$ cat config.mk
export PLATFORM = asap7
export DESIGN_NAME = shift_add_multiplier_flat
export DESIGN_NICKNAME = d
export VERILOG_FILES = /design/src/rtl/calc_pkg.sv /design/src/rtl/shift_add_multiplier_if.sv /design/src/rtl/full_adder.sv /design/src/rtl/shift_add_multiplier.sv /design/src/flat_wrapper.sv
export SDC_FILE = /design/constraint.sdc
export NUM_CORES = 1
export LEC_CHECK = 0
export ABC_AREA = 1
export BUFFER_PORTS_ARGS = -buffer_cell BUFx2_ASAP7_75t_R
export CAP_MARGIN = 10
export CORE_ASPECT_RATIO = 0.75
export CORE_MARGIN = 0.75
export CORE_UTILIZATION = 65
export CORNER = WC
export CTS_CLUSTER_DIAMETER = 40
export DETAILED_ROUTE_END_ITERATION = 12
export PLACE_DENSITY = 0.95
export SLEW_MARGIN = 20
export SYNTH_ARGS = -nofsm -noshare
export SYNTH_HDL_FRONTEND = slang
export SYNTH_SLANG_ARGS = --single-unit
$ cat constraint.sdc
# times in ps, capacitances in fF
create_clock -name clk -period 3750 [get_ports clk]
set_input_delay 375 -clock clk [delete_from_list [all_inputs] [get_ports clk]]
set_output_delay 375 -clock clk [all_outputs]
set_load 1 [all_outputs]
$ cat src/rtl/calc_pkg.sv
// Shared definitions for the calculator datapath.
//   mult_state_t : control states of the sequential multiplier
//   count_width  : width of a step counter that must reach DATA_WIDTH
package calc_pkg;

  typedef enum logic [1:0] {
    IDLE = 2'd0,
    CALC = 2'd1,
    NEG  = 2'd2,
    DONE = 2'd3
  } mult_state_t;

  function automatic int count_width(input int width);
    return $clog2(width + 1);
  endfunction

endpackage

$ cat src/rtl/shift_add_multiplier_if.sv
// Operand/result handshake bundle for shift_add_multiplier.
//   in_valid/in_ready   : operand transfer (a, b)
//   out_valid/out_ready : result transfer (result, overflow)
// master = producer of operands / consumer of results, slave = multiplier.
interface shift_add_multiplier_if #(
  parameter int DATA_WIDTH = 16
);

  logic                         in_valid;
  logic                         in_ready;
  logic signed [DATA_WIDTH-1:0] a;
  logic signed [DATA_WIDTH-1:0] b;
  logic                         out_valid;
  logic                         out_ready;
  logic signed [DATA_WIDTH-1:0] result;
  logic                         overflow;

  modport master (
    output in_valid, a, b, out_ready,
    input  in_ready, out_valid, result, overflow
  );

  modport slave (
    input  in_valid, a, b, out_ready,
    output in_ready, out_valid, result, overflow
  );

endinterface

$ cat src/rtl/full_adder.sv
// Combinational DATA_WIDTH-bit ripple-carry adder.
//   a, b      : addends
//   carry_in  : carry into bit 0
//   sum       : a + b + carry_in, low DATA_WIDTH bits
//   carry_out : carry out of the top bit
module full_adder #(
  parameter int DATA_WIDTH = 16
) (
  input  logic [DATA_WIDTH-1:0] a,
  input  logic [DATA_WIDTH-1:0] b,
  input  logic                  carry_in,
  output logic [DATA_WIDTH-1:0] sum,
  output logic                  carry_out
);

  // Single running carry keeps the chain a scalar ripple, bit 0 upward.
  logic cy;

  always_comb begin
    cy  = carry_in;
    sum = '0;
    for (int i = 0; i < DATA_WIDTH; i++) begin
      sum[i] = a[i] ^ b[i] ^ cy;
      cy     = (a[i] & b[i]) | (cy & (a[i] ^ b[i]));
    end
    carry_out = cy;
  end

endmodule

$ cat src/rtl/shift_add_multiplier.sv
// Sequential signed multiplier: sign-magnitude right-shift shift-and-add
// over DATA_WIDTH steps, followed by one cycle of conditional negation.
// A single full_adder is shared between the accumulate and negate steps.
//   clk, rst : clock, asynchronous active-high reset
//   bus      : slave side of shift_add_multiplier_if
//              (a, b in; result, overflow out; valid/ready on both)
module shift_add_multiplier
  import calc_pkg::*;
#(
  parameter int DATA_WIDTH = 16
) (
  input  logic                   clk,
  input  logic                   rst,
  shift_add_multiplier_if.slave  bus
);

  localparam int W  = DATA_WIDTH;
  localparam int CW = count_width(DATA_WIDTH);

  mult_state_t state_q, state_d;

  logic [W-1:0]  mcand;
  logic [W-1:0]  hi;
  logic [W-1:0]  lo;
  logic [CW-1:0] count;
  logic          sign;
  logic signed [W-1:0] result_q;
  logic          ovf_q;

  logic [W-1:0] add_a, add_b, add_sum;
  logic         add_cin, add_cout;

  // Unsigned magnitude; -2^(W-1) maps to 2^(W-1), which still fits in W bits.
  function automatic logic [W-1:0] magnitude(input logic signed [W-1:0] v);
    logic [W-1:0] u;
    u = $unsigned(v);
    return v[W-1] ? (~u + {{(W-1){1'b0}}, 1'b1}) : u;
  endfunction

  // P = {h, l} is the product magnitude. A negative result may reach
  // exactly 2^(W-1); a positive one must stay below it.
  function automatic logic overflow_flag(input logic sgn,
                                         input logic [W-1:0] h,
                                         input logic [W-1:0] l);
    if (h != '0)
      return 1'b1;
    if (!sgn)
      return l[W-1];
    return l[W-1] && (l[W-2:0] != '0);
  endfunction

  full_adder #(.DATA_WIDTH(W)) u_adder (
    .a         (add_a),
    .b         (add_b),
    .carry_in  (add_cin),
    .sum       (add_sum),
    .carry_out (add_cout)
  );

  // Adder input mux: accumulate in CALC, two's-complement negate in NEG.
  always_comb begin
    add_a   = hi;
    add_b   = lo[0] ? mcand : '0;
    add_cin = 1'b0;
    if (state_q == NEG) begin
      add_a   = sign ? ~lo : lo;
      add_b   = '0;
      add_cin = sign;
    end
  end

  always_ff @(posedge clk or posedge rst) begin
    if (rst)
      state_q <= IDLE;
    else
      state_q <= state_d;
  end

  always_comb begin
    state_d       = state_q;
    bus.in_ready  = 1'b0;
    bus.out_valid = 1'b0;
    case (state_q)
      IDLE: begin
        bus.in_ready = 1'b1;
        if (bus.in_valid)
          state_d = CALC;
      end
      CALC: begin
        if (count == CW'(W - 1))
          state_d = NEG;
      end
      NEG: begin
        state_d = DONE;
      end
      DONE: begin
        bus.out_valid = 1'b1;
        if (bus.out_ready)
          state_d = IDLE;
      end
      default: state_d = IDLE;
    endcase
  end

  always_ff @(posedge clk or posedge rst) begin
    if (rst) begin
      mcand    <= '0;
      hi       <= '0;
      lo       <= '0;
      count    <= '0;
      sign     <= 1'b0;
      result_q <= '0;
      ovf_q    <= 1'b0;
    end else begin
      case (state_q)
        IDLE: begin
          if (bus.in_valid) begin
            mcand <= magnitude(bus.a);
            lo    <= magnitude(bus.b);
            sign  <= bus.a[W-1] ^ bus.b[W-1];
            hi    <= '0;
            count <= '0;
          end
        end
        CALC: begin
          // {hi, lo} <= {carry_out, sum, lo} >> 1
          hi    <= {add_cout, add_sum[W-1:1]};
          lo    <= {add_sum[0], lo[W-1:1]};
          count <= count + 1'b1;
        end
        NEG: begin
          result_q <= add_sum;
          ovf_q    <= overflow_flag(sign, hi, lo);
        end
        default: ;
      endcase
    end
  end

  assign bus.result   = result_q;
  assign bus.overflow = ovf_q;

endmodule

$ cat src/flat_wrapper.sv
// flat-port wrapper written by rule: the top's interface ports become plain ports
module shift_add_multiplier_flat import calc_pkg::*;
#(
  parameter int DATA_WIDTH = 16
)
  (clk, rst, bus_in_valid, bus_a, bus_b, bus_out_ready, bus_in_ready, bus_out_valid, bus_result, bus_overflow);
  shift_add_multiplier_if #(.DATA_WIDTH(DATA_WIDTH)) bus_i ();
  input  logic clk;
  input  logic rst;
  input wire logic [$bits(bus_i.in_valid)-1:0] bus_in_valid;
  input wire logic [$bits(bus_i.a)-1:0] bus_a;
  input wire logic [$bits(bus_i.b)-1:0] bus_b;
  input wire logic [$bits(bus_i.out_ready)-1:0] bus_out_ready;
  output wire logic [$bits(bus_i.in_ready)-1:0] bus_in_ready;
  output wire logic [$bits(bus_i.out_valid)-1:0] bus_out_valid;
  output wire logic [$bits(bus_i.result)-1:0] bus_result;
  output wire logic [$bits(bus_i.overflow)-1:0] bus_overflow;
  assign bus_i.in_valid = bus_in_valid;
  assign bus_i.a = bus_a;
  assign bus_i.b = bus_b;
  assign bus_i.out_ready = bus_out_ready;
  assign bus_in_ready = bus_i.in_ready;
  assign bus_out_valid = bus_i.out_valid;
  assign bus_result = bus_i.result;
  assign bus_overflow = bus_i.overflow;
  shift_add_multiplier #(.DATA_WIDTH(DATA_WIDTH)) u_core (.clk(clk), .rst(rst), .bus(bus_i));
endmodule
After elaboration in Yosys (flattened, before gate mapping)
Cells that the tools add are included.
{"block": "word_totals", "ff_bits": 73, "out_inout_bits": 19, "elab_cells": 138}
{"block": "op_classes", "n_addsub": 3, "eq_ne": 7, "n_mux": 28, "bitwise": 84, "n_reduce_logical": 8}
{"cell": "2-to-1 mux 16 bit", "count": 8}
{"cell": "case mux 16 bit (2 select lines)", "count": 2}
{"cell": "inverter 16 bit", "count": 3}
{"cell": "bitwise XOR 1 bit", "count": 33}
{"cell": "adder 16 x 1 -> 16 bit (second input constant)", "count": 2}
{"cell": "bitwise AND 1 bit", "count": 32}
{"cell": "OR 1 bit", "count": 16}
{"cell": "nonzero test 16 bit", "count": 1}
{"cell": "nonzero test 15 bit", "count": 1}
{"cell": "2-to-1 mux 1 bit", "count": 12}
{"cell": "case mux 5 bit (2 select lines)", "count": 1}
{"cell": "case mux 2 bit (4 select lines)", "count": 1}
{"cell": "2-to-1 mux 2 bit", "count": 3}
{"cell": "adder 5 x 1 -> 5 bit (second input constant)", "count": 1}
{"cell": "equality test 5 x 4 -> 1 bit (second input constant)", "count": 1}
{"cell": "2-to-1 mux 5 bit", "count": 1}
{"cell": "equality test 2 bit (second input constant)", "count": 2}
{"cell": "inequality test 2 bit (second input constant)", "count": 2}
{"cell": "AND reduction 2 bit", "count": 2}
{"cell": "AND reduction 3 bit", "count": 1}
{"cell": "equality test 2 x 1 -> 1 bit (second input constant)", "count": 1}
{"cell": "zero test 2 bit", "count": 1}
{"cell": "inequality test 2 x 1 -> 1 bit (second input constant)", "count": 1}
{"cell": "nonzero test 2 bit", "count": 1}
{"cell": "logical AND 1 bit", "count": 1}

Depth between registers and ports, before layout
{"block": "logic_depth", "depth_word": 37, "depth_mapped": 39, "ltp_nobuf": 37}

Modules after synthesis
From an unflattened synthesis, not the netlist that was laid out.
{"block": "unflattened", "cells_unflattened": 616, "area_unflattened_um2": 78.717}
{"module": "shift_add_multiplier", "n_inst": 1, "cells_each": 568, "area_each_um2": 73.119, "seq_area_each_um2": 27.673}
{"module": "full_adder", "n_inst": 1, "cells_each": 48, "area_each_um2": 5.599, "seq_area_each_um2": 0.000}

Worst setup path after synthesis
OpenSTA, ideal clock, no wires.
{"block": "synth_path", "kind": "register to register", "startpoint": "register u_core.state_q[0]", "endpoint": "register u_core.hi[14]", "setup_time_ps": 33.3, "arrival_ps": 1319.8, "required_time_ps": 3716.7, "path_slack_ps": 2396.9, "path_stages_with_launch": 39, "synth_period_minus_slack_ps": 1353.1, "cell_sequence": "DFFASRHQNx1 -> INVx3 -> NOR2x2 -> BUFx2 -> BUFx2 -> NAND2x1 -> FAx1 -> FAx1 -> INVx1 -> FAx1 -> INVx1 -> FAx1 -> INVx1 -> FAx1 -> INVx1 -> FAx1 -> INVx1 -> FAx1 -> (+3 left out) -> FAx1 -> INVx1 -> FAx1 -> INVx1 -> FAx1 -> INVx1 -> FAx1 -> INVx1 -> FAx1 -> INVx1 -> FAx1 -> INVx1 -> FAx1 -> INVx1 -> FAx1 -> INVx1 -> AO32x1 -> BUFx2"}
{"block": "synth_via", "elab_chain_len": 35, "elab_cells_between_ends": 72, "classes_between": "3 x eq/ne; 4 x mux; 62 x bitwise; 3 x reduce/logical"}
{"item": "from (decl)", "line": "shift_add_multiplier.sv:20", "text": "mult_state_t state_q, state_d;"}
{"item": "from (signal assigned)", "line": "shift_add_multiplier.sv:76", "text": "state_q <= state_d;"}
{"item": "equality test 2 bit", "line": "shift_add_multiplier.sv:65", "text": "if (state_q == NEG) begin"}
{"item": "2-to-1 mux 16 bit", "line": "shift_add_multiplier.sv:65"}
{"item": "bitwise XOR 1 bit", "line": "full_adder.sv:24", "text": "cy = (a[i] & b[i]) | (cy & (a[i] ^ b[i]));"}
{"item": "bitwise AND 1 bit", "line": "full_adder.sv:24"}
{"item": "OR 1 bit", "line": "full_adder.sv:24"}
{"item": "bitwise AND 1 bit", "line": "full_adder.sv:24"}
{"item": "OR 1 bit", "line": "full_adder.sv:24"}
{"item": "bitwise AND 1 bit", "line": "full_adder.sv:24"}
{"item": "(+19 left out)"}
{"item": "bitwise AND 1 bit", "line": "full_adder.sv:24"}
{"item": "OR 1 bit", "line": "full_adder.sv:24"}
{"item": "bitwise AND 1 bit", "line": "full_adder.sv:24"}
{"item": "OR 1 bit", "line": "full_adder.sv:24"}
{"item": "bitwise AND 1 bit", "line": "full_adder.sv:24"}
{"item": "OR 1 bit", "line": "full_adder.sv:24"}
{"item": "bitwise XOR 1 bit", "line": "full_adder.sv:23", "text": "sum[i] = a[i] ^ b[i] ^ cy;"}
{"item": "case mux 16 bit (2 select lines)", "line": "shift_add_multiplier.sv:115", "text": "case (state_q)"}
{"item": "to (signal assigned)", "line": "shift_add_multiplier.sv:127", "text": "hi <= {add_cout, add_sum[W-1:1]};"}
{"item": "to (decl)", "line": "shift_add_multiplier.sv:23", "text": "logic [W-1:0] hi;"}
Parallel ways exist; a longest one is shown, timed or not.
A chain may end at the register's enable or synchronous reset.

Worst setup path in the final report
{"block": "layout_path", "startpoint": "register u_core.state_q[1]", "endpoint": "register u_core.hi[14]"}
Same word-level chain as after synthesis.

==> results.md <==
* Status: finished clean
* Post-synth top area share at 0.3763
* Final wirelength at 1302 µm
* Reg2reg setup slack at 2212 ps
* DR vias at 4,952
* Vias per cell at 6.965
* Post-route cell area at 81.93 µm²
* Final std cells w/o fill at 711
* Power density over the cells at 1459 mW/mm²
* M2 Routed Length at 463 µm
* First DRT Iteration DRCs at 138
* Initial core utilization at 0.6733
* Final hold violation count at 0
* Routability cong. at 0.5736
* Setup ws final at 2212 ps
* Cell variety after synth at 39
* Post-route clock period utilization at 0.4102
* Peak VDD IR at 0.0004065 V
* Chip Width at 13.78 µm
* Biggest cell delay along the critical path at 160 ps
* Slowest-stage cell, CP: DFFASRHQNx1
* Dpl ws at 2220 ps
* Worst Path Required at 3812 ps
* WL/cell at 1.831 µm
* CP Capture Type: flip-flop
* Layout Skew at 6.946 ps
* IO Port Bufs at 54
* Num rows at 33
* TritonRoute pass-1 iters at 6
* Worst-Skew Late Latency at 92 ps
* Worst-path maximum fanout at 52
* Cells after Synth at 534
* Hold slack at 89.71 ps
* Vias in the first global route at 4,552
* Core Area at 109.2 µm²
* RSZ-0062 raised after global routing: no
* I/O pins at 55
* Startpoint Class: flip-flop
* Routed Antenna Nets at 0
* Largest net degree at the start of global routing at 53
* Dpl hpwl at 1000 µm
* Asr flop ratio synth at 1.000
* # diodes at 0
* Seq cells post-synth at 73
* Setup TNS Final at 0 ps
* Sequential-to-total area share from yosys stat at 0.3763
* Worst min path class: reg -> reg
* Post CTS Setup Buffer Count at 0
* Yosys warns at 1
* Area Growth Syn to Fin at 11.40%
* Placed Cells at 693
* WL M4 at 186 µm
* Fin crit period at 1538 ps
* Share of cells above drive strength 1 at 0.2496
* Max-Cap Viols at 0
* DP Area at 79.49 µm²
* Fin nets at 692
* Synth Flop Type: DFFASRHQNx1
* Die H at 10.71 µm
* Htree depth at 3
* Leak at 730.0 nW
* Total grt overflow at 0
* First-pass GRT wire length at 2166 µm
* Fmax at 650.1 MHz
* CTS Hold Buffers Added at 0
* Gr usage total at 0.1142
* M3 routed WL at 620 µm
* Post-layout util at 0.7501
* Largest area contributor in the netlist: DFFASRHQNx1
* Mapped Area at 73.54 µm²
* Die ar. at 147.6 µm²
* Post-CTS sizing at 0
* Longest Clk Path Bufs at 2
* Synth top area cells: DFFASRHQNx1 (38%), NOR2x1 (8.0%), AO21x1 (7.7%)
* Total chip power at 0.1196 mW
* Kind of critical path: reg -> reg
* Worst-path clk slew at 35 ps
* Worst Tran Pin Value at 238.7 ps
* TritonCTS clock tree: built
* Final Setup Violations at 0
* Crit path DAT at 1600 ps
* Inserted Clock Buffers at 9
* Mean area per synthesized cell at 0.1377 µm²
* Root Buffer Master: BUFx4
* Sink Count at 73
* Max-slew violations at 0
* Final routed DRC violation total at 0
* Rel. slew slack at 0.2540
==> area by class of cell <==
type / instances / area, µm²
Timing Repair Buffer: 60 / 4.651
Clock buffer: 16 / 2.027
Tap cell: 66 / 1.925
Inverter: 89 / 4.112
Multi-Input combinational cell: 334 / 38.35
Sequential cell: 73 / 27.67
Fill cell: 520 / 27.29
Tie cell: 73 / 3.193
==> per-layer routing <==
metal / vias up / GRT usage / part of all wire
M1: 1803 / - / -
M2: 2693 / 0.2760 / 0.36
M3: 411 / 0.2223 / 0.48
M4: 42 / 0.03506 / 0.14
M5: 3 / 0.02707 / 0.023
M6: 0 / 0 / 0.0015
M7: - / 0 / 0
==> registers in the layout, summed over array words and instances, names as in the netlist <==
| register | flops |
|---|---|
| u_core.hi | 16 |
| u_core.state_q | 2 |
| u_core.count | 5 |
| u_core.sign | 1 |
| u_core.bus.overflow | 1 |
| u_core.mcand | 16 |
| u_core.lo | 16 |
| u_core.bus.result | 16 |
==> placed cells by master, fill, tap and decap left out, types with 18 or more instances in the layout <==
cell type,n
NAND2x1,29
AO21x1,65
TIEHIx1,73
NOR2x1,67
INVx1,79
DFFASRHQNx1,73
OA21x2,18
OAI21x1,22
BUFx2,59
XOR2x2,33
==> report_power, final <==
| group | switching, mW | internal [mW] | total, mW |
|---|---|---|---|
| clock network | 0.00592 | 0.00778 | 0.0137 |
| registers | 0.00937 | 0.0304 | 0.0399 |
| logic | 0.0336 | 0.0318 | 0.0659 |
| total | 0.0489 | 0.0699 | 0.120 |
==> path summary, 6_finish.rpt <==
path                                                  from                               end  cells after the start
min reg2reg                u_core.bus.overflow$_DFFE_PP0P_   u_core.bus.overflow$_DFFE_PP0P_                      1
min                        u_core.bus.overflow$_DFFE_PP0P_   u_core.bus.overflow$_DFFE_PP0P_                      1
min in group asynchronous                              rst  u_core.bus.result[6]$_DFFE_PP0P_                      2
max reg2reg                  u_core.state_q[1]$_DFFE_PP0P_         u_core.hi[14]$_DFFE_PP0P_                     35
max                          u_core.state_q[1]$_DFFE_PP0P_         u_core.hi[14]$_DFFE_PP0P_                     35
max in group asynchronous                              rst          u_core.lo[4]$_DFFE_PP0P_                      3
==> Yosys cell counts (7+ instances only) <==
cell         number
AND2x2            7
AO21x1           65
AO32x1            8
AOI21x1           7
BUFx2            24
BUFx6f            8
DFFASRHQNx1      73
FAx1             16
INVx1            81
NAND2x1          29
NOR2x1           67
OA21x2           18
OAI21x1          22
OAI22x1          15
XOR2x2           33
==> critical path: cells and delay by family (launching register included) <==
| family | cells | cell delay (ps) |
|---|---|---|
| AOI/OAI and AO/OA | 2 | 86 |
| adders and majority gates | 15 | 562 |
| buffers and inverters | 16 | 565 |
| DFF | 1 | 160 |
| and+or+nand+nor | 2 | 128 |
==> cells by family (layout without fill, tap and decap cells) <==
logic type | count (synthesis) | count (layout) | share of synthesized area
buffers and inverters | 126 | 165 | 0.1017
DFF | 73 | 73 | 0.3763
adders and majority gates | 16 | 16 | 0.04441
AOI/OAI and AO/OA | 142 | 142 | 0.2042
xor gates and xnor gates | 37 | 37 | 0.08128
other | 1 | 73 | 0.0005948
and+or+nand+nor | 139 | 139 | 0.1915
Power figures use the tool's default switching activity.
